$ cat config.mk
export PLATFORM = ihp-sg13g2
export DESIGN_NAME = seq_divider
export DESIGN_NICKNAME = d
export VERILOG_FILES = /design/src/rtl/seq_divider.sv
export SDC_FILE = /design/constraint.sdc
export NUM_CORES = 1
export LEC_CHECK = 0
export BUFFER_PORTS_ARGS = -buffer_cell sg13g2_buf_1
export CAP_MARGIN = 20
export CORE_ASPECT_RATIO = 1.5
export CORE_UTILIZATION = 25
export DETAILED_ROUTE_END_ITERATION = 7
export PLACE_DENSITY = 0.52
export SETUP_SLACK_MARGIN = 0.02
export SLEW_MARGIN = 20
export SYNTH_ARGS = -nofsm -noshare
export SYNTH_HDL_FRONTEND = slang
export SYNTH_SLANG_ARGS = --single-unit
$ cat constraint.sdc
create_clock -name CLOCK_50 -period 1.2 [get_ports CLOCK_50]
set_input_delay 0.12 -clock CLOCK_50 [delete_from_list [all_inputs] [get_ports CLOCK_50]]
set_output_delay 0.12 -clock CLOCK_50 [all_outputs]
set_load 0.02 [all_outputs]
$ cat src/rtl/seq_divider.sv
// seq_divider: multi-cycle restoring divider for the DE board.
// KEY[1] (active low) latches dividend/divisor from SW and starts a
// shift-and-subtract division that retires one quotient bit per clock.
// LEDR shows quotient, remainder, a done flag and a divide-by-zero flag.
module seq_divider #(
  parameter int WIDTH = 4
) (
  input  logic       CLOCK_50,
  input  logic [1:0] KEY,
  input  logic [9:0] SW,
  output logic [9:0] LEDR
);

  typedef enum logic [1:0] {
    IDLE = 2'd0,
    CALC = 2'd1,
    DONE = 2'd2
  } state_t;

  state_t           state_r;
  state_t           state_s;

  // KEY[1] synchronizer (s1, s2) and edge-detect delay flop (s3)
  logic             s1_r;
  logic             s2_r;
  logic             s3_r;
  logic             start_s;

  // working registers
  logic [WIDTH-1:0] rem_r;
  logic [WIDTH-1:0] rem_s;
  logic [WIDTH-1:0] quo_r;
  logic [WIDTH-1:0] quo_s;
  logic [WIDTH-1:0] div_r;
  logic [WIDTH-1:0] div_s;
  logic [2:0]       count_r;
  logic [2:0]       count_s;
  logic [9:0]       ledr_r;
  logic [9:0]       ledr_s;

  // one restoring-division step
  logic [WIDTH:0]   shifted_s;
  logic [WIDTH:0]   trial_s;
  logic [WIDTH:0]   quo_shift_s;
  logic             fits_s;
  logic [WIDTH-1:0] step_rem_s;
  logic [WIDTH-1:0] step_quo_s;

  // operand fields taken from the switches
  logic [WIDTH-1:0] sw_a_s;
  logic [WIDTH-1:0] sw_b_s;
  logic             unused_sw_s;

  assign sw_a_s      = SW[WIDTH-1:0];
  assign sw_b_s      = SW[2*WIDTH-1:WIDTH];
  // switches above the operand fields are intentionally ignored
  assign unused_sw_s = ^SW;

  // falling edge of the synchronized key: exactly one cycle per press
  assign start_s = s3_r & ~s2_r;

  // Bring the next quotient bit down next to the partial remainder and
  // try subtracting the divisor; a clear sign bit means the divisor fits.
  assign shifted_s   = {rem_r, quo_r[WIDTH-1]};
  assign trial_s     = shifted_s - {1'b0, div_r};
  assign fits_s      = ~trial_s[WIDTH];
  assign quo_shift_s = {quo_r, fits_s};
  assign step_quo_s  = quo_shift_s[WIDTH-1:0];
  assign step_rem_s  = fits_s ? trial_s[WIDTH-1:0] : shifted_s[WIDTH-1:0];

  // Place quotient, remainder and flags in their LEDR fields; unused LEDs stay dark.
  function automatic logic [9:0] pack_leds(
    input logic [WIDTH-1:0] q,
    input logic [WIDTH-1:0] r,
    input logic             done_flag,
    input logic             div0_flag
  );
    logic [9:0] v;
    v                   = 10'd0;
    v[WIDTH-1:0]        = q;
    v[2*WIDTH-1:WIDTH]  = r;
    v[8]                = done_flag;
    v[9]                = div0_flag;
    return v;
  endfunction

  // Next-state and datapath update for the divider FSM.
  always_comb begin
    state_s = state_r;
    rem_s   = rem_r;
    quo_s   = quo_r;
    div_s   = div_r;
    count_s = count_r;
    ledr_s  = ledr_r;
    case (state_r)
      IDLE, DONE: begin
        if (start_s) begin
          div_s     = sw_b_s;
          count_s   = 3'd0;
          ledr_s[8] = 1'b0;
          ledr_s[9] = 1'b0;
          if (sw_b_s == {WIDTH{1'b0}}) begin
            // divide by zero: report all-ones quotient and A as remainder
            state_s = DONE;
            rem_s   = sw_a_s;
            quo_s   = {WIDTH{1'b1}};
            ledr_s  = pack_leds({WIDTH{1'b1}}, sw_a_s, 1'b1, 1'b1);
          end else begin
            state_s = CALC;
            rem_s   = {WIDTH{1'b0}};
            quo_s   = sw_a_s;
          end
        end else begin
          state_s = state_r;
        end
      end
      CALC: begin
        rem_s   = step_rem_s;
        quo_s   = step_quo_s;
        count_s = count_r + 3'd1;
        if (count_r == 3'(WIDTH - 1)) begin
          state_s = DONE;
          ledr_s  = pack_leds(step_quo_s, step_rem_s, 1'b1, 1'b0);
        end else begin
          state_s = CALC;
        end
      end
      default: begin
        state_s = IDLE;
      end
    endcase
  end

  // State, working registers, LED register and key synchronizer; KEY[0] low resets.
  always_ff @(posedge CLOCK_50) begin
    if (!KEY[0]) begin
      state_r <= IDLE;
      rem_r   <= {WIDTH{1'b0}};
      quo_r   <= {WIDTH{1'b0}};
      div_r   <= {WIDTH{1'b0}};
      count_r <= 3'd0;
      ledr_r  <= 10'd0;
      s1_r    <= 1'b1;
      s2_r    <= 1'b1;
      s3_r    <= 1'b1;
    end else begin
      state_r <= state_s;
      rem_r   <= rem_s;
      quo_r   <= quo_s;
      div_r   <= div_s;
      count_r <= count_s;
      ledr_r  <= ledr_s;
      s1_r    <= KEY[1];
      s2_r    <= s1_r;
      s3_r    <= s2_r;
    end
  end

  assign LEDR = ledr_r;

endmodule

==> results of run 1 <==
## critical path, stage by stage, from the launching register on
cell      delay, ns
dfrbpq_2       0.20
nand2b_2       0.11
a21oi_2        0.12
mux2_1         0.13
nand4_1        0.16
buf_4          0.14
mux2_1         0.14
nand3b_1       0.07
## flip-flops by register name, summed over array words and instances, names as in the netlist
signal and flops:
LEDR 10, div_r 4, quo_r 4, rem_r 4, count_r 3, state_r 2
s1_r 1, s2_r 1, s3_r 1
## power breakdown
part | internal [mW] | total [mW] | switching [mW]
clock | 0.278 | 0.530 | 0.251
combinational | 0.0866 | 0.209 | 0.122
sequential | 1.38 | 1.40 | 0.0163
## metal layers
metal   up-vias  GRT usage  wire [µm]
Metal5        -          0          0
Metal3       26     0.0555       2340
Metal4        0          0        108
Metal1      960          -          -
Metal2      752      0.132       4520
## what timing repair did
action,in CTS,in global routing
setup buffers,0,3
endpoints found under the hold margin,0,0
setup endpoints to repair,4,15
pin swaps,1,4
gates resized for setup,3,6
## how the worst max path moves through the flow
stage | startpoint | end | slack, ns | cells after the start
2_1_floorplan | div_r[0] | LEDR[5] | 0.01 | 7
3_3_place_gp | rem_r[3] | rem_r[1] | 0.02 | 7
3_5_place_dp | SW[7] | LEDR[4] | -0.004 | 8
4_1_cts | div_r[1] | rem_r[1] | 0.007 | 7
5_1_grt | div_r[0] | rem_r[1] | -0.07 | 8
6_report | div_r[1] | rem_r[1] | 0.01 | 7
## through the flow
| stage | hold WS [ns] | util | instance area [µm²] | instances |
|---|---|---|---|---|
| after floorplan | 0.217 | - | 3510 | 251 |
| after global placement | 0.267 | 0.307 | 3880 | 305 |
| after detailed placement | 0.265 | 0.307 | 3880 | 305 |
| after CTS | 0.0313 | 0.318 | 4030 | 316 |
| after global routing | 0.0326 | 0.323 | 4090 | 319 |
| final | 0.0430 | 0.323 | 4090 | 319 |
## cells in the final DEF, fill, tap and decap left out, drive strengths merged, types with 2 or more instances in the layout
master and count:
o21ai 16, nor3 14, or2 6, buf 76
nor2b 6, a21oi 21, dfrbpq 30, and2 5
nor2 29, mux2 5, nand4 4, nand3 3
xnor2 2, nand2b 14, or4 3, nand2 26
nand3b 3, tiehi 30, a22oi 4, a221oi 6
inv 11
## final cells by class
cell class	instances	area, µm²
inverter	9	50.8
clock inverter	2	10.9
clock buffer	9	131
multi-input combinational	172	1700
tie	30	218
timing repair buffer	67	506
fill	881	8580
sequential	30	1480
## cell families (layout without fill, tap and decap cells)
logic type	Yosys count	after routing	share of synthesized area
AOI/OAI and AO/OA	47	47	0.145
xor gates and xnor gates	3	3	0.0132
buffers and inverters	19	87	0.0475
DFF	30	30	0.447
muxes	5	5	0.0276
other	1	30	0.00221
and+or+nand+nor	117	117	0.317
==> flow_metrics.tcl, run 1 <==
set metrics [dict create \
    clk_pin_slew_ns 0.04 \
    reg2reg_from "div_r[1]" \
    clock_path_buffers 2 \
    ys_seq_area_frac 0.447 \
    ys.warnings.count 1 \
    worstSkewPairLatency_ns 0.23 \
    hold_class "in -> reg" \
    drc 0 \
    wl_per_cell_um 21.8 \
    layout_setup_ws_ns 0.0112 \
    final-hold-violation-count 0 \
    power.leakage_nw 542 \
    fin_crit_ns 1.19 \
    setup_tns_ns 0 \
    synth_ff_type "dfrbpq_1" \
    post-route-period-util 0.991 \
    wl_mm 6.97 \
    rsz0062_at_grt "true" \
    worst_pin_slew_ns 0.197 \
    synthTopCellsByArea "dfrbpq_1 45%, nor2_1 6.2%, nand2_1 5.5%, a21oi_1 5.2%, o21ai_1 4.4%" \
    drive_gt1_frac 0.113 \
    ant_nets 0 \
    numCtsBuffers 9 \
    antenna_found_initial 0 \
    ios 23 \
    whs_endpoint "s1_r" \
    dr.pass1.iters 4 \
    avgSynthCellArea_um2 14.8 \
    fin_nets 332 \
    grt_start_max_net_pins 9 \
    die_h_um 175 \
    slew_headroom 0.922 \
    drt-initial-drc-count 99 \
    yosys.cell_count.top_type "dfrbpq_1" \
    rr_endpoint "rem_r[1]" \
    power.total_mw 2.14 \
    slew_viol_final 0 \
    htreeDepth 3 \
    fmax_mhz 841 \
    cts.hold.buffers_added 0 \
    die_area_um2 22600 \
    skew_ns 0.00463 \
    cts.sinks 30 \
    viasPerCell 5.45 \
    rr_worst_depth 7 \
    synth_area_leader_cell "dfrbpq_1" \
    outcome "complete, no violations" \
    diodes 0 \
    critPathKind "reg -> reg" \
    cts_tree "built" \
    io_buffers 20 \
    grt_pass1_vias 1705 \
    gp_congestion 0.456 \
    hp-start "KEY[1]" \
    cts-root-buf "buf_4" \
    cp_max_fo 7 \
    power_density_nw_per_um2 523 \
    netlist_area_um2 3290 \
    ys_ff_latch 30 \
    ir_drop_uv 4370 \
    vias 1738 \
    arrival_ns 1.30 \
    track_usage 0.0449 \
    finalSetupViolCount 0 \
    area_growth_pct 24.4 \
    start_util 0.259 \
    grt_pass1_wl_mm 10.8 \
    hpwl_mm 5.59 \
    die_w_um 129 \
    synthTopCellsByCount "30 x dfrbpq_1, 28 x nor2_1, 25 x nand2_1" \
    gr-total-overflow 0 \
    ys_types 36 \
    pre_cts_slack_ns -0.00410 \
    drv_fanout 0 \
    syn_inst 222 \
    rows 36 \
    reg2reg_slack_ns 0.01 \
    startpoint_type "register" \
    synth_top_area_share 0.447 \
    endpoint_kind "register" \
    taps 0 \
    critPathRequiredTime_ns 1.31 \
    worstHoldPathCells 2 \
    max_cap_viol_count 0 \
    core_um2 12700 \
]
No activity file was read; power rests on OpenSTA's default activity.
==> run 2, diff against run 1 <==
--- a/config.mk
+++ b/config.mk
@@ -8,9 +8,11 @@
 export BUFFER_PORTS_ARGS = -buffer_cell sg13g2_buf_1
 export CAP_MARGIN = 20
 export CORE_ASPECT_RATIO = 1.5
-export CORE_UTILIZATION = 25
+export CORE_UTILIZATION = 45
+export CTS_BUF_LIST = sg13g2_buf_16
 export DETAILED_ROUTE_END_ITERATION = 7
-export PLACE_DENSITY = 0.52
+export PLACE_DENSITY = 0.78
+export REMOVE_ABC_BUFFERS = 1
 export SETUP_SLACK_MARGIN = 0.02
 export SLEW_MARGIN = 20
 export SYNTH_ARGS = -nofsm -noshare
==> flow_metrics.tcl, run 2 (synthesis results as in run 1) <==
set metrics [dict create \
    wl_mm 6.22 \
    arrival_ns 1.21 \
    io_buffers 20 \
    worstSkewPairLatency_ns 0.16 \
    cts-root-buf "buf_16" \
    critPathKind "reg -> reg" \
    layout_commonest_cell "buf_1" \
    drive_gt1_frac 0.105 \
    switching_share 0.160 \
    post-route-period-util 0.979 \
    p_int_mw 2.57 \
    die_area_um2 14600 \
    power.leakage_nw 195 \
    antenna_found_initial 0 \
    drc 0 \
    clk_pin_slew_ns 0.02 \
    largest_reg_flops 10 \
    startpoint_type "register" \
    endpoint_kind "register" \
    p_seq_frac 0.460 \
    die_h_um 140 \
    nFillCells 376 \
    final_cell_mix "56 x buf_1, 30 x tiehi, 29 x dfrbpq_1" \
    grt_start_max_net_pins 9 \
    critPathRequiredTime_ns 1.23 \
    final-hold-violation-count 0 \
    rr_endpoint "rem_r[1]" \
    worst_pin_slew_ns 0.229 \
    rsz0062_at_grt "true" \
    taps 0 \
    numCtsBuffers 9 \
    area_growth_pct 31.7 \
    diodes 0 \
    reg2reg_slack_ns 0.03 \
    slew_headroom 0.909 \
    gp_congestion 0.455 \
    cp_max_fo 7 \
    endpoint "rem_r[1]" \
    reg2reg_from "div_r[1]" \
    power.total_mw 3.06 \
    rr_worst_depth 7 \
    power_frac_clock 0.473 \
    pre_cts_slack_ns -0.0386 \
    cts.hold.buffers_added 0 \
    fin_nets 328 \
    finalSetupViolCount 0 \
    fmax_mhz 851 \
    core_um2 7050 \
    layout_setup_ws_ns 0.0251 \
    ir_drop_uv 18300 \
    power_density_nw_per_um2 706 \
    vias 1725 \
    clock_path_buffers 2 \
    ant_nets 0 \
    skew_ns 0.00250 \
    start_util 0.466 \
    outcome "complete, no violations" \
    hpwl_mm 4.90 \
    ios 23 \
    track_usage 0.0651 \
    combPwrFrac 0.068 \
    critPathLaunch "div_r[1]" \
    htreeDepth 3 \
    drv_fanout 0 \
    grt_pass1_vias 1682 \
    worstHoldPathCells 2 \
    cts.sinks 30 \
    cts_tree "built" \
    dr.pass1.iters 4 \
    hold_class "in -> reg" \
    fin_crit_ns 1.17 \
    grt_pass1_wl_mm 10.3 \
    wl_per_cell_um 19.8 \
    max_cap_viol_count 0 \
    viasPerCell 5.48 \
    rows 27 \
    p_switching_uw 490 \
    drt-initial-drc-count 134 \
    die_w_um 105 \
    gr-total-overflow 0 \
    slew_viol_final 0 \
]
==> run 2: cell count changes in the layout (fill, tap and decap cells not counted), sizes merged <==
cell	delta
buf	-4
==> run 2: how the worst min path moves through the flow <==
| stage | startpoint | to | slack, ns |
|---|---|---|---|
| final | KEY[1] | s1_r | 0.12 |
| after global routing | KEY[1] | s1_r | 0.12 |
| after CTS | KEY[1] | s1_r | 0.10 |
| after detailed placement | s1_r | s2_r | 0.26 |
| after global placement | s1_r | s2_r | 0.26 |
| after floorplan | KEY[0] | s1_r | 0.19 |
==> run 2: routing by layer <==
metal / up-vias / routed length [µm] / track usage
Metal1: 955 / - / -
Metal2: 713 / 3870 / 0.200
Metal5: - / 0 / 0
Metal4: 0 / 391 / 0
Metal3: 57 / 1960 / 0.0753
==> run 2: critical path, stage by stage, from the launching register on <==
cell	delay (ns)
dfrbpq_2	0.19
nand2b_2	0.12
a21oi_2	0.12
mux2_1	0.12
nand4_1	0.15
buf_4	0.14
mux2_1	0.13
nand3b_1	0.07
==> run 2: final cells by class <==
type | count | area, µm² | area share
Tie cell | 30 | 218 | 0.0503
Multi-Input combinational cell | 172 | 1690 | 0.389
Timing Repair Buffer | 63 | 486 | 0.112
Sequential cell | 30 | 1470 | 0.340
Clock inverter | 2 | 10.9 | 0.00251
Inverter | 9 | 50.8 | 0.0117
Clock buffer | 9 | 408 | 0.0943
==> run 2: power by group through the flow <==
| stage | Combinational, mW | Sequential (mW) | Clock, mW |
|---|---|---|---|
| after floorplan | 0.116 | 1.41 | 0 |
| after global placement | 0.187 | 1.41 | 0 |
| after detailed placement | 0.191 | 1.41 | 0 |
| after CTS | 0.197 | 1.41 | 1.46 |
| after global routing | 0.231 | 1.41 | 1.51 |
| final | 0.207 | 1.41 | 1.44 |
==> run 2: through the flow <==
step	std cells	hold slack (ns)	area (µm²)	util	TNS [ns]
floorplan	241	0.193	3390	-	-0.457
global placement	299	0.264	3830	0.543	0
detailed placement	299	0.264	3830	0.543	-0.0819
CTS	311	0.102	4280	0.606	0
global route	315	0.121	4330	0.614	-0.380
finish	315	0.115	4330	0.614	0
==> run 2: repair_timing <==
action                                  4_1_cts  5_1_grt
pin swaps                                     3        6
gates resized for setup                       5        5
setup buffers                                 1        4
hold endpoints to repair                      0        0
endpoints found under the setup margin        6       14
==> run 3, diff against run 2 <==
--- a/config.mk
+++ b/config.mk
@@ -7,11 +7,13 @@
 export LEC_CHECK = 0
 export BUFFER_PORTS_ARGS = -buffer_cell sg13g2_buf_1
 export CAP_MARGIN = 20
+export CELL_PAD_IN_SITES_DETAIL_PLACEMENT = 0
+export CELL_PAD_IN_SITES_GLOBAL_PLACEMENT = 1
 export CORE_ASPECT_RATIO = 1.5
-export CORE_UTILIZATION = 45
+export CORE_UTILIZATION = 41
 export CTS_BUF_LIST = sg13g2_buf_16
 export DETAILED_ROUTE_END_ITERATION = 7
-export PLACE_DENSITY = 0.78
+export PLACE_DENSITY = 0.87
 export REMOVE_ABC_BUFFERS = 1
 export SETUP_SLACK_MARGIN = 0.02
 export SLEW_MARGIN = 20
==> flow_metrics.tcl, run 3 (synthesis results as in run 1) <==
set metrics [dict create \
    taps 0 \
    skew_ns 0.00208 \
    ant_nets 0 \
    drt-initial-drc-count 129 \
    multi_input_area_um2 1690 \
    wl_per_cell_um 20.4 \
    power_density_nw_per_um2 706 \
    wl_metal3_mm 2.28 \
    die_h_um 145 \
    metal4_usage 0.00182 \
    fin_crit_ns 1.20 \
    diodes 0 \
    nFillCells 445 \
    ir_drop_uv 6330 \
    cpMostUsedCell "mux2_1" \
    startpoint_type "register" \
    largest_reg_flops 10 \
    max_cap_viol_count 0 \
    viasPerCell 5.54 \
    final-hold-violation-count 0 \
    critPathRequiredTime_ns 1.23 \
    drt-metal2-wl_mm 3.87 \
    seqCellArea_um2 1480 \
    slew_headroom 0.914 \
    layout_setup_ws_ns -0.00223 \
    hold_class "in -> reg" \
    power.total_mw 3.06 \
    vias 1745 \
    gr-total-overflow 0 \
    busiest_layer "Metal2" \
    dp.cells 299 \
    fmax_mhz 832 \
    track_usage 0.0604 \
    cts.hold.buffers_added 0 \
    cts.sinks 30 \
    finalNonFillerCells 315 \
    core_um2 7670 \
    numCtsBuffers 9 \
    arrival_ns 1.24 \
    worstSkewPairLatency_ns 0.16 \
    layout_commonest_cell "buf_1" \
    timing.critical_path.buf_inv 1 \
    cts_tree "built" \
    cts-root-buf "buf_16" \
    start_util 0.429 \
    slowest_stage "dfrbpq_2" \
    final_cell_mix "54 x buf_1, 30 x tiehi, 27 x nor2_1" \
    hpwl_mm 5.04 \
    grt_pass1_vias 1678 \
    cp_max_fo 7 \
    rsz0062_at_grt "true" \
    drc 0 \
    path_cells "nand2b_1 -> a21oi_2 -> mux2_1 -> nand4_1 -> buf_4 -> mux2_1 -> nand3b_1" \
    grt_use_metal2 0.180 \
    wl_mm 6.42 \
    drv_fanout 0 \
    clk_pin_slew_ns 0.02 \
    rows 28 \
    endpoint_kind "register" \
    grt_pass1_wl_mm 10.3 \
    ios 23 \
    worst_pin_slew_ns 0.216 \
    grt_use_metal3 0.0748 \
    io_buffers 20 \
    fin_nets 328 \
    die_w_um 108 \
    antenna_found_initial 0 \
    area_growth_pct 31.9 \
    gp_congestion 0.459 \
    finalSetupViolCount 1 \
    critPathMaxStageDelay_ns 0.18 \
    crit_family "simple AND/OR/NAND/NOR gates" \
    wl_metal4_um 271 \
    die_area_um2 15600 \
    slew_viol_final 0 \
    post-route-period-util 1.00 \
    htreeDepth 3 \
    power.leakage_nw 230 \
    clock_path_buffers 2 \
    utilization 0.565 \
    critPathKind "reg -> reg" \
    outcome "finished, violations left" \
    violations "setup timing" \
    dr.pass1.iters 4 \
    setup_tns_ns -0.00223 \
    grt_start_max_net_pins 9 \
    drive_gt1_frac 0.124 \
]
==> run 3: path summary, 6_finish.rpt <==
check        cells past startpoint  startpoint  slack [ns]  endpoint
max reg2reg                      7    div_r[1]      -0.002  rem_r[1]
min                              2      KEY[1]        0.13      s1_r
max                              7    div_r[1]      -0.002  rem_r[1]
min reg2reg                      1        s1_r        0.27      s2_r
==> run 3: area by class of cell <==
cell class | count | area share
clock inverters | 2 | 0.00251
tie cells | 30 | 0.0502
multi-input cells | 172 | 0.389
inverters | 9 | 0.0117
flip-flops and latches | 30 | 0.341
clock buffers | 9 | 0.0941
repair buffers | 63 | 0.112
==> run 3: timing repair <==
| action | in CTS | in global routing |
|---|---|---|
| pin swaps | 4 | 7 |
| gates resized for setup | 6 | 8 |
| setup buffers | 2 | 3 |
| cloned | 0 | 0 |
| setup endpoints to repair | 6 | 13 |
==> run 3: metrics by stage <==
stage	area [µm²]	hold slack, ns	setup WS, ns
3_3_place_gp	3830	0.269	0.0258
6_report	4340	0.134	-0.00223
5_1_grt	4340	0.134	-0.0597
4_1_cts	4280	0.129	-0.0106
2_1_floorplan	3390	0.193	-0.194
3_5_place_dp	3830	0.269	-0.0643
==> run 3: power breakdown <==
part	internal (mW)	total [mW]	switching (mW)
Combinational	0.0854	0.206	0.120
Sequential	1.39	1.41	0.0163
Clock	1.09	1.45	0.358
==> run 3: routing by layer <==
metal   part of all wire  vias to the layer above
Metal5                 0                        -
Metal4             0.042                        0
Metal3              0.36                       42
Metal2              0.60                      753
Metal1                 -                      950
